<file path="config.mk">
export PLATFORM = asap7
export DESIGN_NAME = pipmem_rv32
export DESIGN_NICKNAME = d
export VERILOG_FILES = /design/src/rtl/pipmem_rv32.sv
export SDC_FILE = /design/constraint.sdc
export NUM_CORES = 1
export LEC_CHECK = 0
export BUFFER_PORTS_ARGS = -buffer_cell BUFx2_ASAP7_75t_R
export CAP_MARGIN = 0
export CORE_MARGIN = 1.2
export CORE_UTILIZATION = 30
export CORNER = TC
export CTS_CLUSTER_SIZE = 30
export DETAILED_ROUTE_END_ITERATION = 12
export GPL_TIMING_DRIVEN = 0
export HOLD_SLACK_MARGIN = 8.0
export PLACE_DENSITY = 0.62
export SYNTH_ARGS = -nofsm -noshare
export SYNTH_HDL_FRONTEND = slang
export SYNTH_SLANG_ARGS = --single-unit
</file>
<file path="constraint.sdc">
# times in ps, capacitances in fF
create_clock -name iCLK -period 495 [get_ports iCLK]
set_clock_uncertainty 15 [all_clocks]
set_input_delay 123.75 -clock iCLK [delete_from_list [all_inputs] [get_ports iCLK]]
set_output_delay 123.75 -clock iCLK [all_outputs]
set_load 3 [all_outputs]
</file>
<file path="src/rtl/pipmem_rv32.sv">
// Memory-access stage: pass-through of ALU results, load/store over a req/ack bus with lane
// steering, load extension, alignment/type checks and a transaction timeout.
module pipmem_rv32 #(
    parameter int unsigned TIMEOUT = 16,
    parameter int unsigned CNTW    = 5
) (
    input  logic        iCLK,
    input  logic        iRST,
    input  logic        iMEM,
    input  logic        iRW,
    input  logic [31:0] iMEMADDR,
    input  logic [31:0] iMEMDATA,
    input  logic [31:0] iDregDATA,
    input  logic [4:0]  iDregADDR,
    input  logic [4:0]  iDecodedOP,
    input  logic [31:0] iBUSRDATA,
    input  logic        iBUSACK,
    output logic        oBUSREQ,
    output logic        oBUSWE,
    output logic [31:0] oBUSADDR,
    output logic [31:0] oBUSWDATA,
    output logic [3:0]  oBUSBE,
    output logic [31:0] oDregDATA,
    output logic [4:0]  oDregADDR,
    output logic        oWBEN,
    output logic        oSTALL,
    output logic        oMISALIGN,
    output logic        oBUSERR
);

    typedef enum logic {Idle, Busy} state_t;

    localparam logic [CNTW-1:0] LastCnt = CNTW'(TIMEOUT == 0 ? 0 : TIMEOUT - 1);

    state_t          state;
    logic [CNTW-1:0] cnt;
    logic [1:0]      offLat;
    logic [4:0]      opLat;
    logic            rwLat;
    logic [4:0]      dregLat;

    logic        oneHot;
    logic        illegal;
    logic        misalign;
    logic        timeoutHit;
    logic [3:0]  reqBe;
    logic [31:0] reqWdata;
    logic [31:0] loadLane;
    logic [31:0] loadExt;

    assign oneHot     = (iDecodedOP != 5'd0) && ((iDecodedOP & (iDecodedOP - 5'd1)) == 5'd0);
    assign illegal    = !oneHot || (!iRW && (iDecodedOP[3] || iDecodedOP[4]));
    assign misalign   = ((iDecodedOP[1] || iDecodedOP[4]) && iMEMADDR[0]) ||
                        (iDecodedOP[2] && (iMEMADDR[1:0] != 2'b00));
    assign timeoutHit = (TIMEOUT != 0) && (cnt == LastCnt);
    assign oSTALL     = (state == Busy);

    always_comb begin
        reqBe    = 4'b1111;
        reqWdata = iMEMDATA;
        if (!iRW) begin
            if (iDecodedOP[0]) begin
                reqBe    = 4'b0001 << iMEMADDR[1:0];
                reqWdata = {4{iMEMDATA[7:0]}};
            end else if (iDecodedOP[1]) begin
                reqBe    = 4'b0011 << iMEMADDR[1:0];
                reqWdata = {2{iMEMDATA[15:0]}};
            end
        end
    end

    // Shift the addressed byte/half down to bit 0 before extending.
    assign loadLane = iBUSRDATA >> {offLat, 3'b000};

    always_comb begin
        loadExt = loadLane;
        if (opLat[0])      loadExt = {{24{loadLane[7]}}, loadLane[7:0]};
        else if (opLat[1]) loadExt = {{16{loadLane[15]}}, loadLane[15:0]};
        else if (opLat[3]) loadExt = {24'd0, loadLane[7:0]};
        else if (opLat[4]) loadExt = {16'd0, loadLane[15:0]};
    end

    always_ff @(posedge iCLK) begin
        if (iRST) begin
            state     <= Idle;
            cnt       <= '0;
            offLat    <= 2'b00;
            opLat     <= 5'd0;
            rwLat     <= 1'b0;
            dregLat   <= 5'd0;
            oBUSREQ   <= 1'b0;
            oBUSWE    <= 1'b0;
            oBUSADDR  <= 32'd0;
            oBUSWDATA <= 32'd0;
            oBUSBE    <= 4'd0;
            oDregDATA <= 32'd0;
            oDregADDR <= 5'd0;
            oWBEN     <= 1'b0;
            oMISALIGN <= 1'b0;
            oBUSERR   <= 1'b0;
        end else begin
            oWBEN     <= 1'b0;
            oMISALIGN <= 1'b0;
            oBUSERR   <= 1'b0;
            case (state)
                Idle: begin
                    if (!iMEM) begin
                        oDregDATA <= iDregDATA;
                        oDregADDR <= iDregADDR;
                        oWBEN     <= (iDregADDR != 5'd0);
                    end else if (illegal) begin
                        oBUSERR <= 1'b1;
                    end else if (misalign) begin
                        oMISALIGN <= 1'b1;
                    end else begin
                        oBUSREQ   <= 1'b1;
                        oBUSWE    <= ~iRW;
                        oBUSADDR  <= {iMEMADDR[31:2], 2'b00};
                        oBUSBE    <= reqBe;
                        oBUSWDATA <= reqWdata;
                        offLat    <= iMEMADDR[1:0];
                        opLat     <= iDecodedOP;
                        rwLat     <= iRW;
                        dregLat   <= iDregADDR;
                        cnt       <= '0;
                        state     <= Busy;
                    end
                end
                Busy: begin
                    cnt <= cnt + 1'b1;
                    // Ack takes priority over a coincident timeout.
                    if (iBUSACK) begin
                        oBUSREQ <= 1'b0;
                        state   <= Idle;
                        if (rwLat) begin
                            oDregDATA <= loadExt;
                            oDregADDR <= dregLat;
                            oWBEN     <= (dregLat != 5'd0);
                        end
                    end else if (timeoutHit) begin
                        oBUSREQ <= 1'b0;
                        oBUSERR <= 1'b1;
                        state   <= Idle;
                    end
                end
                default: state <= Idle;
            endcase
        end
    end

endmodule

</file>
=== Yosys cells after proc, flatten, opt, wreduce, memory -nomap -nowiden ===
Cells that the tools add are included.

* Output and inout bits: 111
* Input port bits: 143
* Flip-flop bits (word level): 127
* Word-level logic and storage cells: 99

* Reduce and logical (&&, ||, !) cells: 20
* Eq/ne operators: 8
* Add/sub/neg operators: 2
* Shifts and indexed selects: 3
* Mux-type cells: 44
* Bitwise operators: 6

{| class="wikitable"
|+ Operators by type and width
! kind !! count
|-
| $mux W32 || 10
|-
| $pmux W32 S2 || 1
|-
| $shr A32 B5 Y32 || 1
|-
| $mux W5 || 6
|-
| $pmux W5 S2 || 2
|-
| $mux W1 || 18
|-
| $reduce_bool A5 Y1 || 3
|-
| $mux W4 || 3
|-
| $ne A2 B2 Y1 const B || 5
|-
| $pmux W1 S2 || 4
|-
| $reduce_and A4 Y1 || 2
|-
| $reduce_and A3 Y1 || 2
|-
| $add A5 B1 Y5 const B || 1
|-
| $and A5 B5 Y5 || 1
|-
| $eq A5 B4 Y1 const B || 1
|-
| $logic_not A5 Y1 || 1
|-
| $not A1 Y1 || 5
|-
| $sub A5 B1 Y5 const B || 1
|-
| $logic_and A1 B1 Y1 || 4
|-
| $logic_or A1 B1 Y1 || 4
|-
| $reduce_or A4 Y1 || 1
|-
| $shl A1 B2 Y4 const A || 1
|-
| $shl A2 B2 Y4 const A || 1
|-
| $ne A3 B2 Y1 const B || 1
|-
| other kinds (3) || 4
|}

=== Logic depth before layout (Yosys ltp) ===
Gate-level depths: netlist of the first run.

* Depth after elaboration: 9
* Gate-level depth with buffers: 9
* Depth with buffers taken out: 6

=== Worst setup path after synthesis of the first run ===
OpenSTA, ideal clock, no wires.

* Kind: in2reg
* From: input port iDecodedOP[2]
* To: register dregLat[3]
* Stages: 8
* Library setup time: 20.1 ps
* Data required time: 459.9 ps
* Slack: 131.8 ps
* Arrival time: 328.1 ps
* Path buffers: 3
* Cell sequence: BUFx6f -> OR4x1 -> AO31x2 -> AO21x1 -> BUFx6f -> BUFx2 -> NAND2x1 -> OA211x2

* Longest elaborated chain between the ends: 8

{| class="wikitable"
|+ Ends and longest elaborated chain
! item !! line !! text
|-
| start, declared || 15 || <nowiki>input logic [4:0] iDecodedOP,</nowiki>
|-
| $sub A5 B1 Y5 || 51 || <nowiki>assign oneHot = (iDecodedOP != 5'd0) && ((iDecodedOP & (iDecodedOP - 5'd1)) == 5'd0);</nowiki>
|-
| $and A5 B5 Y5 || 51 ||
|-
| $logic_not A5 Y1 || 51 ||
|-
| $logic_and A1 B1 Y1 || 51 ||
|-
| $logic_not A1 Y1 || 52 || <nowiki>assign illegal = !oneHot || (!iRW && (iDecodedOP[3] || iDecodedOP[4]));</nowiki>
|-
| $logic_or A1 B1 Y1 || 52 ||
|-
| $not A1 Y1 (no line) || - ||
|-
| $reduce_and A4 Y1 (no line) (*) || - ||
|-
| end signal, assigned || 124 || <nowiki>dregLat <= iDregADDR;</nowiki>
|-
| end, declared || 40 || <nowiki>logic [4:0] dregLat;</nowiki>
|}

Every way passes the cells marked *; elsewhere a longest branch is shown, timed or not.
A chain may end at the register's enable or synchronous reset.

=== Worst setup path in the final report of the first run ===
* From: register state (netlist: oSTALL)
* To: output port oSTALL

{| class="wikitable"
|+ RTL lines
! item !! line !! text
|-
| start, declared || 35 || <nowiki>state_t state;</nowiki>
|-
| start signal, assigned || 85 || <nowiki>state <= Idle;</nowiki>
|-
| start signal, assigned || 126 || <nowiki>state <= Busy;</nowiki>
|-
| start signal, assigned || 134 || <nowiki>state <= Idle;</nowiki>
|-
| end, declared || 26 || <nowiki>output logic oSTALL,</nowiki>
|}

No word-level cell between the ends.

==> reports/results.txt, run 1 <==
result of the run = completed
worst slack at placement = 94.8 ps
max-slew violation count = 0
setup_tns = 0 ps
number of global-route vias before repair = 8,187
largest buffer count on any clock path = 2
clk sink count = 126
critical path launch point type = flip-flop
pwr dens = 6640 nW/um^2
Detailed Place HPWL = 2480 um
Synth warnings = 1
Core Rows = 67
synthesized instance count = 861
Final Core Density = 0.392
placeable core area = 331 sq um
Total Nets Final = 1,272
peak ir drop on the vdd network = 0.00225 V
count of max-cap constraint violations = 0
clock latency of the later-clocked register in the worst-skew pair = 86 ps
overall overflow remaining after global route = 0
global-route track usage on M3 = 0.154
total standard cell area after synthesis = 102 sq um
maximum level of the CTS H-tree = 4
Diodes inserted = 0
final setup violation count = 0
setup slack, reg-to-reg = 157 ps
final period demand of the worst path = 397 ps
count of buffers added by post-CTS timing repair for setup = 0
largest area contributor in the netlist = DFFHQNx1
commonest cells after routing, fill and taps aside = BUFx2, INVx1, DFFHQNx1
cell at the root of the clock tree = BUFx4
mean routed wirelength per cell = 2.45 um
number of storage elements in the synthesis netlist = 126
CP Data Required Time = 356 ps
final hold violations = 0
maximum clock rate = 2520 MHz
mean cell area of the mapped netlist = 0.118 sq um
number of clock buffers inserted by TritonCTS = 17
Resized Gates After CTS = 0
hold_buf cts = 0
layer with the highest usage = M2
peak fanout along the critical path = 10
most frequent standard cell in the layout excluding fill and tap cells = BUFx2
nature of the critical path endpoint = output pin
post-synth top area share = 0.362
count of boundary I/O pins = 254
top cells by area, synth = DFFHQNx1, OA21x2, AO21x1, INVx1, NAND2x1
P_leak = 124 nW
Setup Crit Path Kind = reg2out
post-layout worst setup margin = 98.1 ps
DR vias = 8,834
post-DR vias/cell = 6.92
DIE HEIGHT = 20.8 um
Fillers = 1,739
M4 Resource Use GR = 0.0326
portion of the post-synthesis area used by sequential elements = 0.362
Slew @ Worst Pin = 82.6 ps
initial core utilization = 0.307
global-route wire length before repair = 4610 um
unrepaired setup endpoints after global routing = false
Slew Limit Headroom = 0.742
Placer Congestion = 0.563
total routing usage reported by global routing = 0.0865
post-route worst hold slack = 36.6 ps
count of different cell masters after synthesis = 33
drt first-iter violations = 187
M2 Use GR = 0.201
layout overhead on the synthesized area = 27.8%
CTS tree = built
First-pass DRT Iterations = 3
number of buffers inserted by port buffering = 248
CP arrival = 258 ps
die area = 432 sq um
Die Span X = 20.8 um
ratio of cells with drive above 1 in the final layout = 0.508
largest net degree at the start of global routing = 17
post-detailed-routing wire length = 3130 um
post-route antenna net violation count = 0
clock-pin slew on the worst setup and hold paths = 17 ps
classification of the worst-slack hold path = reg2reg
crit share post-route = 0.802
drt drc = 0
## power by group
group,total (mW),leakage (nW),internal (mW),switching (mW)
combinational,0.151,86.5,0.0758,0.0753
sequential,0.326,27.9,0.319,0.00678
clock,0.384,9.23,0.244,0.141
total,0.862,124,0.639,0.223
## layout make-up
type                            instances  area (sq um)  share of cell area
Sequential cell                       126          36.7               0.283
Inverter                              150          6.59              0.0508
Tie cell                                2        0.0875            0.000674
Timing Repair Buffer                  248          18.1               0.139
Clock buffer                           24          5.51              0.0425
Clock inverter                          8         0.700             0.00539
Buffer                                 65          5.28              0.0407
Tap cell                              134          3.91              0.0301
Multi-Input combinational cell        519          52.9               0.407
## layer usage
metal | vias to the layer above | routed length (um) | part of all wire
M7 | - | 0 | 0
M6 | 0 | 0 | 0
M5 | 0 | 195 | 0.062
M4 | 157 | 284 | 0.091
M3 | 547 | 1330 | 0.43
M2 | 4708 | 1320 | 0.42
M1 | 3422 | - | -
## registers in the layout, indices dropped and copies added, names as in the netlist
register	flops
dregLat	5
oBUSBE	4
offLat	2
oMISALIGN	1
oSTALL	1
cnt	5
opLat	4
oBUSADDR	30
oDregDATA	32
oBUSERR	1
oWBEN	1
rwLat	1
oBUSWE	1
oDregADDR	5
oBUSREQ	1
oBUSWDATA	32
## metrics by stage
step / cells / cell area, sq um / total power, mW
floorplan: 862 / 102 / 0.438
detailed placement: 1244 / 124 / 0.488
global placement: 1244 / 124 / 0.487
CTS: 1276 / 130 / 0.867
finish: 1276 / 130 / 0.862
global route: 1276 / 130 / 0.885
## Yosys cell counts
master    count
AO31x2        1
BUFx6f        4
OA21x2      122
AOI22x1       2
XOR2x1        1
OR3x1        18
AND4x1        3
BUFx12f       1
OA22x2       16
OR4x1        10
AND3x1       16
TIELOx1       1
OAI21x1      25
INVx2         2
AO21x1       91
BUFx3         1
INVx1       148
AND2x2       41
OR5x1         1
OA211x2      35
BUFx4f        1
OR2x2        17
AOI21x1      13
NOR2x1       11
NAND2x1      58
BUFx2        58
DFFHQNx1    126
AND5x1        1
AOI211x1      3
AO221x1      16
AO22x1       16
NAND3x1       1
AND2x4        1
## final timing paths
path,to,cells after the start,start
setup / recovery,oSTALL,3,oSTALL
hold / removal,oDregDATA[12],1,oDregDATA[12]
setup reg to reg,oDregDATA[23],8,oSTALL
hold reg to reg,oDregDATA[12],1,oDregDATA[12]
## kinds of logic (layout without fill, tap and decap cells)
kind of cell | Yosys count | in the layout | share of synthesized area
flops | 126 | 126 | 0.362
simple gates | 178 | 178 | 0.157
xor+xnor | 1 | 1 | 0.00172
other cells | 1 | 2 | 0.000431
buf+inv | 215 | 495 | 0.117
compound gates | 340 | 340 | 0.362
## critical path, cell delays in order, from the launching register on
cell,delay [ps]
DFFHQNx1,73
INVx2,28
BUFx2,38
BUFx2,32
No activity file was read; power rests on OpenSTA's default activity.
==> run 2, diff against run 1 <==
--- a/config.mk
+++ b/config.mk
@@ -14,7 +14,7 @@
 export DETAILED_ROUTE_END_ITERATION = 12
 export GPL_TIMING_DRIVEN = 0
 export HOLD_SLACK_MARGIN = 8.0
-export PLACE_DENSITY = 0.62
+export PLACE_DENSITY = 0.64
 export SYNTH_ARGS = -nofsm -noshare
 export SYNTH_HDL_FRONTEND = slang
 export SYNTH_SLANG_ARGS = --single-unit
==> constraint.sdc (replaced) <==
# times in ps, capacitances in fF
create_clock -name iCLK -period 330 [get_ports iCLK]
set_clock_uncertainty 15 [all_clocks]
set_input_delay 82.5 -clock iCLK [delete_from_list [all_inputs] [get_ports iCLK]]
set_output_delay 82.5 -clock iCLK [all_outputs]
set_load 3 [all_outputs]
==> reports/results.txt, run 2 (synthesis gave the netlist of run 1 again) <==
P_leak = 124 nW
setup_tns = 0 ps
portion of total power attributed to combinational logic = 0.182
power spent charging and discharging nets = 334 uW
cell at the root of the clock tree = BUFx4
unrepaired setup endpoints after global routing = false
Core Rows = 67
total routing usage reported by global routing = 0.0865
mean routed wirelength per cell = 2.45 um
worst path buffer plus inverter count = 3
Fillers = 1,788
post-detailed-routing wire length = 3130 um
post-route antenna net violation count = 0
DIE HEIGHT = 20.8 um
max-slew violation count = 0
Final Core Density = 0.392
Diodes inserted = 0
drt drc = 0
classification of the worst-slack hold path = in2reg
layout overhead on the synthesized area = 27.9%
largest buffer count on any clock path = 2
switching power as a share of total power = 0.267
CP max stage cell = DFFHQNx2
biggest cell delay along the critical path = 66 ps
internal power = 918 uW
final period demand of the worst path = 323 ps
drt first-iter violations = 176
kind of cell adding the most delay to the critical path = buffers and inverters
critical path launch point type = flip-flop
placeable core area = 331 sq um
instance count after placement with tap cells included = 1,244
ratio of cells with drive above 1 in the final layout = 0.514
count of max-cap constraint violations = 0
clock network fraction of total power = 0.427
Total Nets Final = 1,277
DR vias = 8,878
Slew Limit Headroom = 0.766
crit share post-route = 0.978
maximum level of the CTS H-tree = 4
most frequent standard cell in the layout excluding fill and tap cells = BUFx2
Detailed Place HPWL = 2500 um
initial core utilization = 0.307
clk sink count = 126
CP Data Required Time = 386 ps
global-route wire length before repair = 4580 um
peak fanout along the critical path = 10
storage element area = 36.8 sq um
final setup violation count = 0
CTS tree = built
Placer Congestion = 0.555
final hold violations = 0
pwr dens = 9640 nW/um^2
number of buffers inserted by port buffering = 248
number of standard cells in the final layout excluding fillers = 1,280
Setup Crit Path Kind = reg2reg
Slew @ Worst Pin = 74.9 ps
post-DR vias/cell = 6.94
portion of total power attributed to sequential cells = 0.391
maximum clock rate = 3100 MHz
First-pass DRT Iterations = 4
clock latency of the later-clocked register in the worst-skew pair = 86 ps
result of the run = completed
cells along the critical path = BUFx3 > OR3x1 > BUFx2 > NAND2x1 > BUFx3 > NAND2x1 > OA22x2 > OAI21x1
number of global-route vias before repair = 8,296
commonest cells after routing, fill and taps aside = BUFx2, INVx1, DFFHQNx1
count of boundary I/O pins = 254
clock-pin slew on the worst setup and hold paths = 15 ps
overall overflow remaining after global route = 0
peak ir drop on the vdd network = 0.00322 V
post-route total power = 1.25 mW
combined area of the multi-input logic cells = 52.9 sq um
CP arrival = 378 ps
number of clock buffers inserted by TritonCTS = 17
largest net degree at the start of global routing = 17
nature of the critical path endpoint = flip-flop
die area = 432 sq um
Die Span X = 20.8 um
Largest regs = oBUSWDATA (32), oDregDATA (32), oBUSADDR (30)
run 2: cell count changes in the layout (fill, tap and decap cells not counted):
cell,before,now
BUFx3,1,9
BUFx2,307,301
BUFx10,17,19
BUFx24,4,2
DFFHQNx1,126,124
DFFHQNx2,0,2
INVx1,148,146
AO21x1,91,90
AO21x2,0,1
BUFx4f,2,3
INVx2,2,3
INVx3,4,5
INVx6,0,1
run 2: area by class of cell:
class                           count  area share
Sequential cell                   126       0.283
Timing Repair Buffer              254       0.143
Tie cell                            2    0.000674
Multi-Input combinational cell    519       0.407
Clock inverter                      9     0.00629
Buffer                             64      0.0411
Clock buffer                       22      0.0374
Inverter                          150      0.0511
Tap cell                          134      0.0301
run 2: power by group through the flow:
stage	clock (mW)	combinational (mW)	sequential (mW)
finish	0.534	0.228	0.490
global placement	0	0.227	0.504
global route	0.556	0.239	0.490
detailed placement	0	0.228	0.504
floorplan	0	0.155	0.502
CTS	0.540	0.229	0.490
run 2: path summary, 6_finish.rpt:
| kind | startpoint | to | slack [ps] | cells past startpoint |
|---|---|---|---|---|
| max reg2reg | oSTALL | oDregDATA[30] | 7 | 8 |
| min | iBUSACK | oSTALL | 14 | 3 |
| max | oSTALL | oDregDATA[30] | 7 | 8 |
| min reg2reg | oDregDATA[14] | oDregDATA[14] | 37 | 1 |
run 2: timing repair:
item	4_1_cts	5_1_grt
setup buffers	1	4
gates resized for setup	5	8
endpoints found under the hold margin	0	1
hold buffers	0	1
endpoints found under the setup margin	18	18
run 2: routing by layer:
metal / vias to the layer above / routed length, um / track usage
M1: 3432 / - / -
M2: 4743 / 1290 / 0.197
M3: 545 / 1350 / 0.156
M4: 158 / 288 / 0.0350
M5: 0 / 201 / 0.0364
M6: 0 / 0 / 0
M7: - / 0 / 0
run 2: worst min-delay path: cells and delay by family:
kind / cells / cell delay (ps)
buffers and inverters: 1 / 16
AO/OA/AOI/OAI: 1 / 10
AND/OR/NAND/NOR: 1 / 19
run 2: through the flow:
stage               setup WS, ps  cell area, sq um  hold slack (ps)
finish                      7.19               130             14.1
floorplan                   8.03               102             35.2
CTS                       -0.576               129             9.77
global placement           -27.4               124             36.9
detailed placement         -29.5               124             36.8
global route              0.0697               130             8.11
==> run 3, diff against run 2 <==
--- a/config.mk
+++ b/config.mk
@@ -15,6 +15,7 @@
 export GPL_TIMING_DRIVEN = 0
 export HOLD_SLACK_MARGIN = 8.0
 export PLACE_DENSITY = 0.64
+export SETUP_SLACK_MARGIN = 30.0
 export SYNTH_ARGS = -nofsm -noshare
 export SYNTH_HDL_FRONTEND = slang
 export SYNTH_SLANG_ARGS = --single-unit
==> reports/results.txt, run 3 (synthesis gave the netlist of run 1 again) <==
peak fanout along the critical path = 3
post-detailed-routing wire length = 3130 um
CP max stage cell = DFFHQNx2
biggest cell delay along the critical path = 68 ps
kind of cell adding the most delay to the critical path = flip-flops
final period demand of the worst path = 301 ps
pwr dens = 9040 nW/um^2
DIE HEIGHT = 20.8 um
placeable core area = 331 sq um
M3 Wirelength = 1380 um
number of clock buffers inserted by TritonCTS = 17
overall overflow remaining after global route = 0
Setup Crit Path Kind = reg2out
DR vias = 8,832
post-DR vias/cell = 6.85
worst path buffer plus inverter count = 3
mean routed wirelength per cell = 2.43 um
number of global-route vias before repair = 8,372
post-route antenna net violation count = 0
clk sink count = 126
drt first-iter violations = 191
Diodes inserted = 0
classification of the worst-slack hold path = in2reg
crit share post-route = 0.913
CP arrival = 204 ps
Core Rows = 67
Slew @ Worst Pin = 82.8 ps
peak ir drop on the vdd network = 0.00354 V
Total Nets Final = 1,285
largest buffer count on any clock path = 2
final setup violation count = 0
final hold violations = 0
M2 Wirelength = 1240 um
P_leak = 129 nW
First-pass DRT Iterations = 4
max-slew violation count = 0
global-route wire length before repair = 4620 um
Final Core Density = 0.398
CTS tree = built
cell at the root of the clock tree = BUFx4
Detailed Place HPWL = 2500 um
clock latency of the later-clocked register in the worst-skew pair = 88 ps
critical path launch point type = flip-flop
Largest regs = oBUSWDATA (32), oDregDATA (32), oBUSADDR (30)
initial core utilization = 0.307
M4 routed WL = 325 um
die area = 432 sq um
number of buffers inserted by port buffering = 248
layout overhead on the synthesized area = 29.8%
clock-pin slew on the worst setup and hold paths = 15 ps
commonest cells after routing, fill and taps aside = BUFx2, INVx1, DFFHQNx1
maximum clock rate = 3320 MHz
drt drc = 0
nature of the critical path endpoint = output pin
ratio of cells with drive above 1 in the final layout = 0.523
post-route total power = 1.19 mW
count of boundary I/O pins = 254
Placer Congestion = 0.576
count of max-cap constraint violations = 0
result of the run = completed
post-route worst hold slack = 14.0 ps
Die Span X = 20.8 um
largest net degree at the start of global routing = 17
most frequent standard cell in the layout excluding fill and tap cells = BUFx2
total routing usage reported by global routing = 0.0869
maximum level of the CTS H-tree = 4
CP most frequent cell = BUFx6f
Fillers = 1,688
Slew Limit Headroom = 0.741
unrepaired setup endpoints after global routing = true
cells along the critical path = INVx3 > BUFx6f > BUFx6f
CP Data Required Time = 233 ps
## run 3: what timing repair did
item	4_1_cts	5_1_grt
pin swaps	0	1
hold buffers	0	1
gates resized for setup	26	11
cloned	0	0
setup buffers	6	6
endpoints found under the hold margin	0	1
endpoints found under the setup margin	36	21
## run 3: path summary, 6_finish.rpt
kind,depth (start not counted),end,from,slack (ps)
setup / recovery,3,oSTALL,oSTALL,29
setup reg to reg,8,oDregDATA[31],oSTALL,37
hold / removal,3,oSTALL,iBUSACK,14
hold reg to reg,1,oDregDATA[13],oDregDATA[13],37
## run 3: where the power goes
group	internal, mW	total (mW)	leakage [nW]	switching [mW]
Sequential	0.479	0.489	28.0	0.00991
Combinational	0.119	0.234	94.1	0.115
Clock	0.242	0.467	6.84	0.226
Total	0.840	1.19	129	0.350
## run 3: layout make-up
type | instances | area (sq um) | area share
tie cells | 2 | 0.0875 | 0.000664
inverters | 150 | 6.65 | 0.0505
clock inverters | 13 | 1.55 | 0.0117
flip-flops and latches | 126 | 36.8 | 0.279
well taps | 134 | 3.91 | 0.0297
clock buffers | 19 | 3.51 | 0.0267
multi-input cells | 519 | 53.2 | 0.404
repair buffers | 261 | 19.4 | 0.148
plain buffers | 65 | 6.62 | 0.0502
## run 3: layer usage
metal | global-route usage | vias to the layer above
M1 | - | 3449
M2 | 0.194 | 4644
M3 | 0.160 | 575
M4 | 0.0397 | 162
M5 | 0.0328 | 2
M6 | 0 | 0
M7 | 0 | -
## run 3: through the flow
stage / instance area [sq um] / TNS, ps / std cells / worst slack, ps
final: 132 / 0 / 1289 / 28.9
after CTS: 131 / 0 / 1282 / 25.3
after detailed placement: 124 / -1664 / 1244 / -27.8
after global placement: 124 / -1588 / 1244 / -27.8
after global routing: 132 / 0 / 1289 / 18.5
after floorplan: 102 / 0 / 862 / 16.0
## run 3: worst reg2reg max path, stage by stage, from the launching register on
cell	delay [ps]
DFFHQNx2	68
BUFx6f	24
OR3x1	31
BUFx6f	23
AO21x2	32
BUFx6f	23
AO21x1	27
OA22x2	29
OAI21x1	8
